--- src/rtl/multicycle_controller.sv ---
// Multi-cycle instruction controller for the SimpleCPU.
// Fetches an instruction over a req/ready handshake, decodes the opcode
// and sequences ADD, LOAD, STORE, JMP, JZ, HALT and illegal-opcode handling,
// driving one-cycle strobes toward the datapath.
module multicycle_controller #(
  parameter int DATA_W = 8,
  parameter int OPC_W  = 4,
  parameter int ADDR_W = 4
) (
  input  logic              clk,
  input  logic              rst,
  input  logic [DATA_W-1:0] mem_rdata,
  input  logic              mem_ready,
  input  logic              zero_flag,
  output logic              mem_req,
  output logic              mem_we,
  output logic [ADDR_W-1:0] mem_addr,
  output logic [ADDR_W-1:0] pc,
  output logic [DATA_W-1:0] ir,
  output logic              sum_en,
  output logic              load_en,
  output logic              store_en,
  output logic              illegal,
  output logic              halted
);

  localparam int OPND_W = DATA_W - OPC_W;

  localparam logic [OPC_W-1:0] OPC_ADD   = OPC_W'(4'b0000);
  localparam logic [OPC_W-1:0] OPC_STORE = OPC_W'(4'b0010);
  localparam logic [OPC_W-1:0] OPC_LOAD  = OPC_W'(4'b0100);
  localparam logic [OPC_W-1:0] OPC_JMP   = OPC_W'(4'b0110);
  localparam logic [OPC_W-1:0] OPC_JZ    = OPC_W'(4'b1000);
  localparam logic [OPC_W-1:0] OPC_HALT  = OPC_W'(4'b1111);

  typedef enum logic [2:0] {
    ST_FETCH  = 3'd0,
    ST_DECODE = 3'd1,
    ST_EXEC   = 3'd2,
    ST_MEM    = 3'd3,
    ST_HALT   = 3'd4
  } state_t;

  state_t              state_r;
  state_t              next_state_s;
  logic [ADDR_W-1:0]   pc_r;
  logic [ADDR_W-1:0]   pc_next_s;
  logic [DATA_W-1:0]   ir_r;
  logic [DATA_W-1:0]   ir_next_s;
  logic                illegal_r;
  logic                illegal_set_s;
  logic                halted_r;

  logic [OPC_W-1:0]    opc_s;
  logic [OPND_W-1:0]   operand_s;
  logic [ADDR_W-1:0]   target_s;
  logic                is_load_s;
  logic                is_store_s;

  logic                mem_req_s;
  logic                mem_we_s;
  logic [ADDR_W-1:0]   mem_addr_s;
  logic                sum_en_s;
  logic                load_en_s;
  logic                store_en_s;

  // Operand to address: zero-extend when narrower, keep low bits when wider.
  function automatic logic [ADDR_W-1:0] fit_addr(input logic [OPND_W-1:0] opnd);
    return ADDR_W'(opnd);
  endfunction

  assign opc_s      = ir_r[DATA_W-1 -: OPC_W];
  assign operand_s  = ir_r[OPND_W-1:0];
  assign target_s   = fit_addr(operand_s);
  assign is_load_s  = (opc_s == OPC_LOAD);
  assign is_store_s = (opc_s == OPC_STORE);

  // State, program counter, instruction register and sticky status flags.
  always_ff @(posedge clk or posedge rst) begin
    if (rst) begin
      state_r   <= ST_FETCH;
      pc_r      <= '0;
      ir_r      <= '0;
      illegal_r <= 1'b0;
      halted_r  <= 1'b0;
    end else begin
      state_r   <= next_state_s;
      pc_r      <= pc_next_s;
      ir_r      <= ir_next_s;
      illegal_r <= illegal_r | illegal_set_s;
      halted_r  <= (next_state_s == ST_HALT);
    end
  end

  // Next-state, register updates and handshake/strobe decode per state.
  always_comb begin
    next_state_s  = state_r;
    pc_next_s     = pc_r;
    ir_next_s     = ir_r;
    illegal_set_s = 1'b0;
    mem_req_s     = 1'b0;
    mem_we_s      = 1'b0;
    mem_addr_s    = pc_r;
    sum_en_s      = 1'b0;
    load_en_s     = 1'b0;
    store_en_s    = 1'b0;
    case (state_r)
      ST_FETCH: begin
        mem_req_s = 1'b1;
        if (mem_ready) begin
          ir_next_s    = mem_rdata;
          pc_next_s    = pc_r + ADDR_W'(1'b1);
          next_state_s = ST_DECODE;
        end else begin
          next_state_s = ST_FETCH;
        end
      end
      ST_DECODE: begin
        case (opc_s)
          OPC_ADD:   next_state_s = ST_EXEC;
          OPC_LOAD:  next_state_s = ST_MEM;
          OPC_STORE: next_state_s = ST_MEM;
          OPC_JMP: begin
            pc_next_s    = target_s;
            next_state_s = ST_FETCH;
          end
          OPC_JZ: begin
            if (zero_flag) begin
              pc_next_s = target_s;
            end else begin
              pc_next_s = pc_r;
            end
            next_state_s = ST_FETCH;
          end
          OPC_HALT:  next_state_s = ST_HALT;
          default: begin
            illegal_set_s = 1'b1;
            next_state_s  = ST_FETCH;
          end
        endcase
      end
      ST_EXEC: begin
        sum_en_s     = 1'b1;
        next_state_s = ST_FETCH;
      end
      ST_MEM: begin
        mem_req_s  = 1'b1;
        mem_addr_s = target_s;
        mem_we_s   = is_store_s;
        load_en_s  = is_load_s & mem_ready;
        store_en_s = is_store_s & mem_ready;
        if (mem_ready) begin
          next_state_s = ST_FETCH;
        end else begin
          next_state_s = ST_MEM;
        end
      end
      ST_HALT: begin
        next_state_s = ST_HALT;
      end
      default: begin
        next_state_s = ST_FETCH;
      end
    endcase
  end

  // Reset forces every request and strobe low immediately, whatever the state.
  assign mem_req  = mem_req_s & ~rst;
  assign mem_we   = mem_we_s & ~rst;
  assign sum_en   = sum_en_s & ~rst;
  assign load_en  = load_en_s & ~rst;
  assign store_en = store_en_s & ~rst;
  assign mem_addr = mem_addr_s;
  assign pc       = pc_r;
  assign ir       = ir_r;
  assign illegal  = illegal_r;
  assign halted   = halted_r;

endmodule

--- config.mk ---
export PLATFORM = ihp-sg13g2
export DESIGN_NAME = multicycle_controller
export DESIGN_NICKNAME = d
export VERILOG_FILES = /design/src/rtl/multicycle_controller.sv
export SDC_FILE = /design/constraint.sdc
export NUM_CORES = 1
export LEC_CHECK = 0
export ABC_AREA = 1
export BUFFER_PORTS_ARGS = -buffer_cell sg13g2_buf_2
export CAP_MARGIN = 20
export CORE_AREA = 20 20 83 86
export DETAILED_ROUTE_END_ITERATION = 6
export DIE_AREA = 0 0 103 106
export PLACE_DENSITY = 0.68
export SYNTH_ARGS = -nofsm -noshare
export SYNTH_HDL_FRONTEND = slang
export SYNTH_SLANG_ARGS = --single-unit
--- constraint.sdc ---
create_clock -name clk -period 1.47 [get_ports clk]
set_input_delay 0.294 -clock clk [delete_from_list [all_inputs] [get_ports clk]]
set_output_delay 0.294 -clock clk [all_outputs]
set_load 0.02 [all_outputs]
--- ihp-sg13g2_excerpts/config.mk ---
# Excerpt of ihp-sg13g2/config.mk
# The design's config.mk overrides what is set with ?=.
export DONT_USE_CELLS += \
sg13g2_lgcp_1 \
sg13g2_sighold \
sg13g2_slgcp_1 \
sg13g2_dfrbp_2
export CORE_MARGIN ?= 17.5
export PLACE_DENSITY ?= 0.65
export MIN_ROUTING_LAYER    ?= Metal2
export MAX_ROUTING_LAYER    ?= Metal5
--- ihp-sg13g2_excerpts/tech.lef ---
# Excerpt of ihp-sg13g2/lef/sg13g2_tech.lef
LAYER Metal1
  TYPE ROUTING ;
  DIRECTION HORIZONTAL ;
  PITCH 0.42 ;
  WIDTH 0.16 ;
END Metal1
LAYER Metal2
  TYPE ROUTING ;
  DIRECTION VERTICAL ;
  PITCH 0.48 ;
  WIDTH 0.20 ;
END Metal2
LAYER Metal3
  TYPE ROUTING ;
  DIRECTION HORIZONTAL ;
  PITCH 0.42 ;
  WIDTH 0.20 ;
END Metal3
LAYER Metal4
  TYPE ROUTING ;
  DIRECTION VERTICAL ;
  PITCH 0.48 ;
  WIDTH 0.20 ;
END Metal4
LAYER Metal5
  TYPE ROUTING ;
  DIRECTION HORIZONTAL ;
  PITCH 0.42 ;
  WIDTH 0.20 ;
END Metal5
# Excerpt of ihp-sg13g2/lef/sg13g2_stdcell.lef
SITE CoreSite
  CLASS CORE ;
  SIZE 0.48 BY 3.78 ;
END CoreSite
--- ihp-sg13g2_excerpts/setRC.tcl ---
# Excerpt of ihp-sg13g2/setRC.tcl
# kohm/um and pF/um, for estimates until the routed wires are extracted.
set_layer_rc -layer Metal2 -resistance 2.53519E-03 -capacitance 1.69121E-04
set_layer_rc -layer Metal3 -resistance 1.54329E-03 -capacitance 1.82832E-04
set_layer_rc -layer Metal4 -resistance 6.31424E-04 -capacitance 1.66454E-04
set_layer_rc -layer Metal5 -resistance 6.84051E-04 -capacitance 8.57431E-05
set_wire_rc -signal -resistance 2.07259E-03 -capacitance 1.73072E-04
set_wire_rc -clock -resistance 2.48603E-03 -capacitance 1.44812E-04
--- ihp-sg13g2_excerpts/cells.lib ---
/* An excerpt, not the whole library; the values are those that the flow read. It holds, for a
   selection of cell families, the type with the most total area after synthesis (run 1). Some cells
   of the worst setup path after layout (run 1) are included. Delay tables are given for some arcs
   of that path. Other cells, attributes and tables are omitted. */
/* ihp-sg13g2/lib/sg13g2_stdcell_typ_1p20V_25C.lib */
library (sg13g2_stdcell_typ_1p20V_25C) {
  delay_model : table_lookup;
  capacitive_load_unit (1,pf);
  leakage_power_unit : "1pW";
  time_unit : "1ns";
  voltage_unit : "1V";
  input_threshold_pct_fall : 50;
  input_threshold_pct_rise : 50;
  nom_temperature : 25;
  nom_voltage : 1.2;
  output_threshold_pct_fall : 50;
  output_threshold_pct_rise : 50;
  slew_lower_threshold_pct_fall : 20;
  slew_lower_threshold_pct_rise : 20;
  slew_upper_threshold_pct_fall : 80;
  slew_upper_threshold_pct_rise : 80;
  operating_conditions (sg13g2_stdcell_typ_1p20V_25C) {
    process : 1;
    temperature : 25;
    voltage : 1.2;
  }
  lu_table_template (TIMING_DELAY_7x7ds1) {
    variable_1 : input_net_transition;
    variable_2 : total_output_net_capacitance;
  }
  cell (sg13g2_buf_1) {
    area : 7.2576;
    pin (X) {
      direction : "output";
      function : "A";
      timing () {
        related_pin : "A";
        timing_sense : positive_unate;
        timing_type : combinational;
        cell_rise (TIMING_DELAY_7x7ds1) {
          index_1 ("0.0186, 0.0966, 0.174, 0.3294, 0.6408, 1.263, 2.5074");
          index_2 ("0.001, 0.0234, 0.039, 0.0648, 0.108, 0.18, 0.3");
          values ( \
            "0.0497009, 0.115315, 0.158891, 0.230819, 0.350969, 0.551218, 0.884669", \
            "0.0829743, 0.149228, 0.192875, 0.26469, 0.385024, 0.585176, 0.91895", \
            "0.103788, 0.170779, 0.214343, 0.286279, 0.406452, 0.606907, 0.940268", \
            "0.132908, 0.202704, 0.246186, 0.317797, 0.437829, 0.63809, 0.971759", \
            "0.172056, 0.249008, 0.292117, 0.363637, 0.483223, 0.683356, 1.01661", \
            "0.224761, 0.315172, 0.358203, 0.429152, 0.5489, 0.747993, 1.08054", \
            "0.295565, 0.406667, 0.45348, 0.525325, 0.64542, 0.845755, 1.1786" \
          );
        }
      }
    }
    pin (A) {
      direction : "input";
      capacitance : 0.00226339;
    }
  }
  cell (sg13g2_dfrbpq_1) {
    area : 48.9888;
    cell_leakage_power : 510.516;
    pin (Q) {
      direction : "output";
      function : "IQ";
      timing () {
        related_pin : "CLK";
        timing_sense : non_unate;
        timing_type : rising_edge;
        cell_rise (TIMING_DELAY_7x7ds1) {
          index_1 ("0.0186, 0.0966, 0.174, 0.3294, 0.6408, 1.263, 2.5074");
          index_2 ("0.001, 0.0234, 0.039, 0.0648, 0.108, 0.18, 0.3");
          values ( \
            "0.156312, 0.221556, 0.264872, 0.336742, 0.456284, 0.655461, 0.98727", \
            "0.193883, 0.259702, 0.303134, 0.374646, 0.494267, 0.693571, 1.02603", \
            "0.219552, 0.28525, 0.328671, 0.400172, 0.519756, 0.718981, 1.05283", \
            "0.258003, 0.323679, 0.367198, 0.438686, 0.558207, 0.75734, 1.0894", \
            "0.313349, 0.378983, 0.422406, 0.494019, 0.613563, 0.812697, 1.14462", \
            "0.389671, 0.455303, 0.498808, 0.570266, 0.689911, 0.889149, 1.22102", \
            "0.492522, 0.55849, 0.601935, 0.673454, 0.793027, 0.992345, 1.32417" \
          );
        }
      }
    }
    pin (CLK) {
      direction : "input";
      capacitance : 0.00276968;
    }
    pin (D) {
      direction : "input";
      capacitance : 0.00141962;
    }
    pin (RESET_B) {
      direction : "input";
      capacitance : 0.00508666;
    }
    ff (IQ,IQN) {
      clear : "RESET_B'";
      clocked_on : "CLK";
      next_state : "D";
    }
  }
  cell (sg13g2_inv_2) {
    area : 7.2576;
    pin (Y) {
      direction : "output";
      function : "!(A)";
      timing () {
        related_pin : "A";
        timing_sense : negative_unate;
        timing_type : combinational;
        cell_fall (TIMING_DELAY_7x7ds1) {
          index_1 ("0.0186, 0.0966, 0.174, 0.3294, 0.6408, 1.263, 2.5074");
          index_2 ("0.001, 0.0468, 0.078, 0.1296, 0.216, 0.36, 0.6");
          values ( \
            "0.0173028, 0.0716669, 0.106156, 0.163123, 0.258475, 0.417396, 0.68226", \
            "0.0342181, 0.117249, 0.15504, 0.213225, 0.308645, 0.46743, 0.732307", \
            "0.0429622, 0.15119, 0.195612, 0.259395, 0.357625, 0.516723, 0.781222", \
            "0.0539328, 0.201876, 0.259013, 0.336465, 0.4471, 0.613105, 0.878538", \
            "0.0687964, 0.27678, 0.354385, 0.456963, 0.594909, 0.787725, 1.07158", \
            "0.0883517, 0.380479, 0.491683, 0.632519, 0.819937, 1.06572, 1.40555", \
            "0.113438, 0.515765, 0.676644, 0.88139, 1.14059, 1.48104, 1.92428" \
          );
        }
      }
    }
    pin (A) {
      direction : "input";
      capacitance : 0.00567488;
    }
  }
  cell (sg13g2_mux2_1) {
    area : 18.144;
    cell_leakage_power : 246.339;
    pin (X) {
      direction : "output";
      function : "(!S*A0)+(S*A1)";
    }
    pin (A0) {
      direction : "input";
      capacitance : 0.00278055;
    }
    pin (A1) {
      direction : "input";
      capacitance : 0.00288461;
    }
    pin (S) {
      direction : "input";
      capacitance : 0.00505031;
    }
  }
  cell (sg13g2_nand2_1) {
    area : 7.2576;
    cell_leakage_power : 81.2456;
    pin (Y) {
      direction : "output";
      function : "!(A*B)";
    }
    pin (A) {
      direction : "input";
      capacitance : 0.00288593;
    }
    pin (B) {
      direction : "input";
      capacitance : 0.00297812;
    }
  }
}
-- Cells and area after synthesis (run 1), for the excerpt's cell types
- instances and area (cell ; number ; total area (µm²)):
    dfrbpq_1 ; 16 ; 783.8
    nand2_1 ; 28 ; 203.2
    mux2_1 ; 7 ; 127.0
    inv_2 ; 2 ; 14.5
    other types (15) ; 62 ; 542.5
    total ; 115 ; 1671.1

-- Cell delays on the worst setup path of the routed design (run 1)
With extracted wires. A load is pins plus wire; the timer also models wire resistance, so a delay can differ from the table's value at that load.
- path type: register -> output
- launch clock arrival: 0.1898 ns
- arcs (cell ; timing arc ; edges ; wire delay to the input (ns) ; input transition (ns) ; fanout ; load (pF) ; cell delay (ns) ; arrival at the output (ns)):
    dfrbpq_1 ; CLK->Q ; rise->rise ; 0.0000 ; 0.0570 ; 2 ; 0.0124 ; 0.2082 ; 0.3980
    inv_2 ; A->Y ; rise->fall ; 0.0000 ; 0.0593 ; 6 ; 0.0271 ; 0.0655 ; 0.4635
    nor3_2 ; B->Y ; fall->rise ; 0.0001 ; 0.0543 ; 4 ; 0.0218 ; 0.1695 ; 0.6332
    buf_1 ; A->X ; rise->rise ; 0.0003 ; 0.1670 ; 5 ; 0.0239 ; 0.1700 ; 0.8034
    nand2_1 ; A->Y ; rise->fall ; 0.0003 ; 0.1043 ; 1 ; 0.0049 ; 0.0741 ; 0.8779
    o21ai_1 ; B1->Y ; fall->rise ; 0.0000 ; 0.0533 ; 1 ; 0.0076 ; 0.0623 ; 0.9402
    buf_2 ; A->X ; rise->rise ; 0.0001 ; 0.1133 ; 1 ; 0.0228 ; 0.1326 ; 1.0729
- arrival: 1.0732 ns
- data required time: 1.1760 ns
- slack: 0.1028 ns

==> impl_metrics.yaml, run 1 <==
min_path:
  hp-class: "primary input to register"
cts:
  cts_num_sinks: 16
  path_clk_slew_ps: 60
  cts_setup_buffers: 0
  cts_buffers: 5
  h-tree-depth: 2
  cts_max_path_buffers: 2
  root_buffer: "buf_2"
  clock_latency_ps: 190
  tritoncts: "built"
power:
  powerDensity_mw_per_mm2: 1000
  power_uw: 2060
  irDropWorstVdd_uv: 9790
  p_leak_uw: 0.115
timing:
  setup_viol: 0
  rsz0062_at_grt: "yes"
  worst_pin_slew_ps: 283
  timing.fmax_mhz: 731
  finalCritPeriodShare: 0.930
  min_period_ps: 1370
  relSlewSlack: 0.887
  timing.final.max_slew_violations: 0
  clock_skew_ps: 10.1
  hold_viol: 0
  setup_slack_ps: 103
  fin_setup_tns_ps: 0
  drv_fanout: 0
grt:
  grt_antenna_before_repair: 0
  grt_pass1_wl_um: 5620
  grt_remaining_overflow: 0
  grt_pass1_vias: 867
  grt_max_degree: 9
  grt.total_usage: 0.0490
logic_synthesis:
  yosys.cell_types.count: 19
  syn_area_per_cell_um2: 14.5
  ys_seq_elements: 16
  yosysWarnings: 1
  syn_nets: 127
  synth_seq_area_share: 0.469
  synthesis.area_mm2: 0.00167
  synthCells: 115
worst_setup_path:
  critPathKind: "register to primary output"
  end_kind: "primary output"
  cp.required_ps: 1180
  critPathMaxFanout: 6
  crit_path_start_kind: "register"
  worstPathArrival_ps: 1070
drt:
  finalWirelength_um: 3590
  num_vias: 852
  drtAntennaViolNets: 0
  metal2Wirelength_um: 1950
  wl_metal4_um: 56
  drc: 0
  wl_metal3_um: 1580
  wl_per_cell_um: 22.7
  vias_per_cell: 5.39
  dr.pass1.iters: 4
  drt_iter0_drc: 36
layout:
  nNetsFinal: 172
  final_area_mm2: 0.00205
  num_antenna_cells: 0
  syn_to_final_growth_pct: 22.8
  final_layout_size_suffix_gt1_frac: 0.310
floorplanning:
  core_mm2: 0.00377
  num_rows: 16
  io_pins: 35
  dieArea_mm2: 0.0109
  start_util: 0.443
  fp.dieW_um: 103
  taps: 0
  die_h_um: 106
job:
  max_cap_viol_count: 0
placed_design:
  port-buffer-count: 34
  pre_cts_ws_ps: 305
  place_area_mm2: 0.00201
  place.detailed.hpwl_um: 2930
  gp_congestion: 0.540
run_status:
  outcome: "finished, final reports clean"
==> worst paths after layout <==
| kind | slack [ps] | startpoint | to | cells past startpoint |
|---|---|---|---|---|
| setup / recovery | 100 | state_r[1]$_DFF_PP0_ | mem_addr[2] | 6 |
| hold / removal | 280 | mem_rdata[5] | ir[5]$_DFFE_PP0P_ | 3 |
| setup reg to reg | 330 | halted$_DFF_PP0_ | ir[6]$_DFFE_PP0P_ | 6 |
| hold reg to reg | 290 | illegal$_DFF_PP0_ | illegal$_DFF_PP0_ | 1 |
| max in group asynchronous | 830 | rst | pc[0]$_DFFE_PP0P_ | 3 |
| min in group asynchronous | 600 | rst | state_r[1]$_DFF_PP0_ | 3 |
==> cells in the final DEF, fill, tap and decap left out, drive strengths merged <==
cell type / n
nand4: 1
xnor2: 1
buf: 45
dfrbpq: 16
nor2b: 1
a21oi: 4
nand2: 31
nand3: 14
o21ai: 7
nor3: 4
inv: 15
nor4: 3
nor2: 8
mux2: 7
nand2b: 1
==> timing repair <==
action | in CTS | in global routing
hold buffers | 0 | 0
gates resized for setup | 0 | 0
endpoints found under the hold margin | 0 | 0
endpoints found under the setup margin | 0 | 2
==> routing by layer <==
metal   track usage  part of all wire  up-vias
Metal5            0                 0        -
Metal4            0             0.016        0
Metal3       0.0760              0.44       10
Metal1            -                 -      478
Metal2        0.128              0.54      364
==> cells by family after synthesis <==
kind of cell | share of synthesized area
muxes | 0.0760
AOI/OAI and AO/OA | 0.0597
and+or+nand+nor | 0.321
buffers and inverters | 0.0651
xor gates and xnor gates | 0.00869
DFF | 0.469
==> synth_stat cells <==
cell	instances	area [µm²]
nor3_2	2	32.7
mux2_1	7	127
o21ai_1	7	63.5
nor4_1	3	32.7
nand2_2	3	32.7
dfrbpq_1	16	784
nand2b_1	1	9.07
nor3_1	2	18.1
buf_2	2	18.1
nor2_1	8	58.1
nand4_1	1	10.9
xnor2_1	1	14.5
inv_2	2	14.5
nand2_1	28	203
inv_4	1	10.9
nand3_1	14	127
inv_1	12	65.3
a21oi_1	4	36.3
nor2b_2	1	12.7
==> flip-flops by register name, summed over array words and instances, names as in the netlist <==
name     flops
ir           8
pc           4
state_r      2
illegal      1
halted       1
==> final cells by class <==
cell class	instances	area, µm²
inverter	15	90.7
timing repair buffer	40	354
fill	232	1720
clock buffer	5	45.4
multi-input combinational	82	778
sequential	16	784
==> power breakdown <==
group / switching [µW] / internal, µW / total (µW)
Clock: 96.4 / 67.2 / 164
Sequential: 152 / 853 / 1000
Combinational: 522 / 372 / 894
Total: 770 / 1290 / 2060
==> critical path, stage by stage (launching register included) <==
cell      delay, ps
dfrbpq_1        210
inv_2            70
nor3_2          170
buf_1           170
nand2_1          70
o21ai_1          60
buf_2           130
==> metrics by stage <==
step           hold WS [ps]  utilization  cells
4_1_cts                 274        0.544    158
3_5_place_dp            275        0.532    153
3_3_place_gp            273        0.532    153
6_report                281        0.544    158
5_1_grt                 267        0.544    158
2_1_floorplan           325            -    115
Power figures use the tool's default switching activity.
==> run 2: changes to the inputs <==
--- a/config.mk
+++ b/config.mk
@@ -12,6 +12,7 @@
 export DETAILED_ROUTE_END_ITERATION = 6
 export DIE_AREA = 0 0 103 106
 export PLACE_DENSITY = 0.68
+export SKIP_LAST_GASP = 1
 export SYNTH_ARGS = -nofsm -noshare
 export SYNTH_HDL_FRONTEND = slang
 export SYNTH_SLANG_ARGS = --single-unit
==> constraint.sdc (replaced) <==
create_clock -name clk -period 1.5 [get_ports clk]
set_input_delay 0.3 -clock clk [delete_from_list [all_inputs] [get_ports clk]]
set_output_delay 0.3 -clock clk [all_outputs]
set_load 0.02 [all_outputs]
==> impl_metrics.yaml, run 2 (synthesized netlist as in run 1, its figures left out) <==
layout:
  final_layout_size_suffix_gt1_frac: 0.310
  seq_area_um2: 784
  num_antenna_cells: 0
  fillCellCount: 233
  layout_commonest_cell: "buf_2"
  syn_to_final_growth_pct: 22.8
  final_cell_mix: "40 x buf_2, 28 x nand2_1, 16 x dfrbpq_1"
  nNetsFinal: 172
  largest_register_ffs: 8
  multi_input_area_um2: 778
timing:
  relSlewSlack: 0.868
  fin_hold_ws_ps: 290
  rsz0062_at_grt: "no"
  drv_fanout: 0
  hold_viol: 0
  finalCritPeriodShare: 0.872
  fin_setup_tns_ps: 0
  setup_viol: 0
  min_period_ps: 1310
  timing.fmax_mhz: 764
  clock_skew_ps: 6.92
  timing.final.max_slew_violations: 0
  worst_pin_slew_ps: 332
floorplanning:
  die_h_um: 106
  dieArea_mm2: 0.0109
  taps: 0
  core_mm2: 0.00377
  io_pins: 35
  num_rows: 16
  start_util: 0.443
  fp.dieW_um: 103
cts:
  cts_setup_buffers: 1
  holdBufCountCts: 0
  path_clk_slew_ps: 50
  cts_resized: 0
  h-tree-depth: 2
  clock_latency_ps: 190
  tritoncts: "built"
  cts_num_sinks: 16
  cts_buffers: 5
  cts_max_path_buffers: 2
  root_buffer: "buf_2"
drt:
  drt_iter0_drc: 26
  num_vias: 872
  metal2Wirelength_um: 1930
  finalWirelength_um: 3630
  drtAntennaViolNets: 0
  wl_per_cell_um: 23.0
  wl_metal3_um: 1630
  wl_metal4_um: 68
  drc: 0
  dr.pass1.iters: 4
  vias_per_cell: 5.52
placed_design:
  place.detailed.hpwl_um: 2960
  gp_congestion: 0.540
  port-buffer-count: 34
worst_setup_path:
  cp.required_ps: 1200
  critPathMaxFanout: 7
  end_kind: "primary output"
  crit_path_start_kind: "register"
  slowest_delay_ps: 250
  worstPathArrival_ps: 1010
  worstPathCellList: "inv_4 > nor3_2 > buf_2 > mux2_1 > buf_2"
  path_common_cell: "buf_2"
  critPathSlowestCell: "dfrbpq_1"
  critPathKind: "register to primary output"
grt:
  grt_pass1_wl_um: 5820
  grt_max_degree: 9
  grt_pass1_vias: 953
  grt_antenna_before_repair: 0
  grt.total_usage: 0.0497
  grt_remaining_overflow: 0
power:
  irDropWorstVdd_uv: 8040
  p_leak_uw: 0.114
  powerDensity_mw_per_mm2: 987
run_status:
  outcome: "finished, final reports clean"
min_path:
  hp-class: "primary input to register"
job:
  max_cap_viol_count: 0
==> run 2: cell counts in the layout (fill, tap and decap cells not counted) <==
Identical to the previous run, type by type.
==> run 2: per-layer routing <==
| metal | global-route usage | vias to the layer above | part of all wire |
|---|---|---|---|
| Metal1 | - | 476 | - |
| Metal2 | 0.128 | 382 | 0.53 |
| Metal3 | 0.0780 | 14 | 0.45 |
| Metal4 | 0 | 0 | 0.019 |
| Metal5 | 0 | - | 0 |
==> run 2: power by group <==
part,switching (µW),internal [µW]
Clock,93.8,65.9
Sequential,154,836
Combinational,514,362
==> run 2: final timing paths <==
check | from | to | slack (ps) | depth (start not counted)
worst max-delay path | state_r[0]$_DFF_PP0_ | mem_addr[1] | 190 | 5
min in group asynchronous | rst | halted$_DFF_PP0_ | 400 | 2
worst max register to register | halted$_DFF_PP0_ | ir[6]$_DFFE_PP0P_ | 270 | 5
max in group asynchronous | rst | ir[7]$_DFFE_PP0P_ | 800 | 3
worst min-delay path | mem_rdata[7] | ir[7]$_DFFE_PP0P_ | 290 | 3
worst min register to register | illegal$_DFF_PP0_ | illegal$_DFF_PP0_ | 290 | 1
==> run 2: layout make-up <==
class | count | area share
Clock buffer | 5 | 0.0221
Inverter | 15 | 0.0442
Multi-Input combinational cell | 82 | 0.379
Sequential cell | 16 | 0.382
Timing Repair Buffer | 40 | 0.172
==> run 2: through the flow <==
| step | worst slack [ps] | util | power [µW] | area (µm²) | std cells |
|---|---|---|---|---|---|
| final | 192 | 0.544 | 2030 | 2050 | 158 |
| after global placement | 308 | 0.529 | 1860 | 2000 | 152 |
| after global routing | 98.2 | 0.544 | 2180 | 2050 | 158 |
| after CTS | 186 | 0.544 | 2050 | 2050 | 158 |
| after floorplan | 198 | - | 1570 | 1670 | 115 |
| after detailed placement | 211 | 0.529 | 1880 | 2000 | 152 |
==> run 2: worst max-delay path: cells and delay by family (launching register included) <==
kind	cells	cell delay [ps]
flops	1	250
buf+inv	3	300
simple gates	1	100
mux	1	180
==> run 3: changes to the inputs <==
--- a/config.mk
+++ b/config.mk
@@ -8,9 +8,9 @@
 export ABC_AREA = 1
 export BUFFER_PORTS_ARGS = -buffer_cell sg13g2_buf_2
 export CAP_MARGIN = 20
-export CORE_AREA = 20 20 83 86
+export CORE_AREA = 18 18 81 84
 export DETAILED_ROUTE_END_ITERATION = 6
-export DIE_AREA = 0 0 103 106
+export DIE_AREA = 0 0 99 102
 export PLACE_DENSITY = 0.68
 export SKIP_LAST_GASP = 1
 export SYNTH_ARGS = -nofsm -noshare
==> impl_metrics.yaml, run 3 (synthesized netlist as in run 1, its figures left out) <==
grt:
  grt_max_degree: 9
  grt_antenna_before_repair: 0
  grt_pass1_vias: 892
  grt_remaining_overflow: 0
  grt.total_usage: 0.0494
  grt_pass1_wl_um: 5390
drt:
  drt_iter0_drc: 30
  finalWirelength_um: 3380
  drc: 0
  num_vias: 881
  drtAntennaViolNets: 0
  vias_per_cell: 5.58
  dr.pass1.iters: 4
  wl_per_cell_um: 21.4
cts:
  cts_num_sinks: 16
  clock_latency_ps: 180
  cts_buffers: 5
  h-tree-depth: 2
  root_buffer: "buf_2"
  tritoncts: "built"
  cts_max_path_buffers: 2
  holdBufCountCts: 0
  path_clk_slew_ps: 40
timing:
  hold_viol: 0
  timing.final.max_slew_violations: 0
  fin_hold_ws_ps: 286
  worst_pin_slew_ps: 280
  relSlewSlack: 0.888
  fin_setup_tns_ps: 0
  min_period_ps: 1360
  clock_skew_ps: 3.28
  timing.fmax_mhz: 736
  drv_fanout: 0
  rsz0062_at_grt: "no"
  setup_viol: 0
  finalCritPeriodShare: 0.906
placed_design:
  port-buffer-count: 34
  place.detailed.hpwl_um: 2780
  gp_congestion: 0.511
worst_setup_path:
  reg2reg_setup_slack_ps: 370
  regToRegEndpoint: "ir[6]$_DFFE_PP0P_"
  critPathMaxFanout: 6
  r2r_start: "halted$_DFF_PP0_"
  critPathSlowestCell: "dfrbpq_1"
  crit_end: "mem_addr[2]"
  worstPathCellList: "inv_2 > nor3_2 > buf_1 > nand2_1 > o21ai_1 > buf_2"
  reg2reg_depth: 5
  crit_path_start_kind: "register"
  crit_buf_inv: 3
  critPathKind: "register to primary output"
  critPathTopFamily: "buffers and inverters"
  startpoint: "state_r[1]$_DFF_PP0_"
  slowest_delay_ps: 210
  crit_cells: 6
  cp.required_ps: 1200
  worstPathArrival_ps: 1060
  end_kind: "primary output"
layout:
  largest_register_ffs: 8
  final_cell_mix: "39 x buf_2, 27 x nand2_1, 16 x dfrbpq_1"
  syn_to_final_growth_pct: 22.9
  nNetsFinal: 172
  layout_commonest_cell: "buf_2"
  num_antenna_cells: 0
  final_layout_size_suffix_gt1_frac: 0.310
floorplanning:
  die_h_um: 102
  taps: 0
  fp.dieW_um: 99
  num_rows: 17
  core_mm2: 0.00401
  io_pins: 35
  dieArea_mm2: 0.0101
  start_util: 0.417
power:
  irDropWorstVdd_uv: 7140
  powerDensity_mw_per_mm2: 977
  p_leak_uw: 0.129
job:
  max_cap_viol_count: 0
min_path:
  hold_depth: 1
  hp-class: "register to register"
run_status:
  outcome: "finished, final reports clean"
==> run 3: final cells by class <==
type                    count  area [µm²]
fillers                   249        1960
flip-flops and latches     16         784
repair buffers             40         352
clock buffers               5        45.4
inverters                  15        90.7
multi-input cells          82         782
==> run 3: per-stage QoR <==
step	cells	power, µW	instance area [µm²]	util	setup WS (ps)
finish	158	2010	2050	0.512	141
global route	158	2170	2050	0.512	14.5
detailed placement	153	1870	2000	0.500	304
floorplan	115	1570	1670	-	198
global placement	153	1850	2000	0.500	362
CTS	158	2020	2050	0.511	136
==> run 3: what timing repair did <==
action	in CTS	in global routing
setup endpoints to repair	0	1
setup buffers	0	0
gates resized for setup	0	1
==> run 3: power breakdown <==
group | total [µW] | internal [µW] | switching (µW)
clock | 152 | 65.7 | 86.3
sequential | 985 | 836 | 149
combinational | 869 | 362 | 506
==> run 3: how the worst min path moves through the flow <==
stage | slack [ps] | endpoint | startpoint
finish | 290 | illegal$_DFF_PP0_ | illegal$_DFF_PP0_
global route | 270 | ir[5]$_DFFE_PP0P_ | mem_rdata[5]
CTS | 290 | ir[5]$_DFFE_PP0P_ | mem_rdata[5]
detailed placement | 280 | illegal$_DFF_PP0_ | illegal$_DFF_PP0_
global placement | 270 | illegal$_DFF_PP0_ | illegal$_DFF_PP0_
floorplan | 330 | illegal$_DFF_PP0_ | illegal$_DFF_PP0_
==> run 3: per-layer routing <==
| layer | up-vias | routed length, µm | global-route usage |
|---|---|---|---|
| Metal5 | - | 0 | 0 |
| Metal2 | 392 | 1670 | 0.111 |
| Metal1 | 482 | - | - |
| Metal3 | 7 | 1690 | 0.0884 |
| Metal4 | 0 | 25 | 0 |
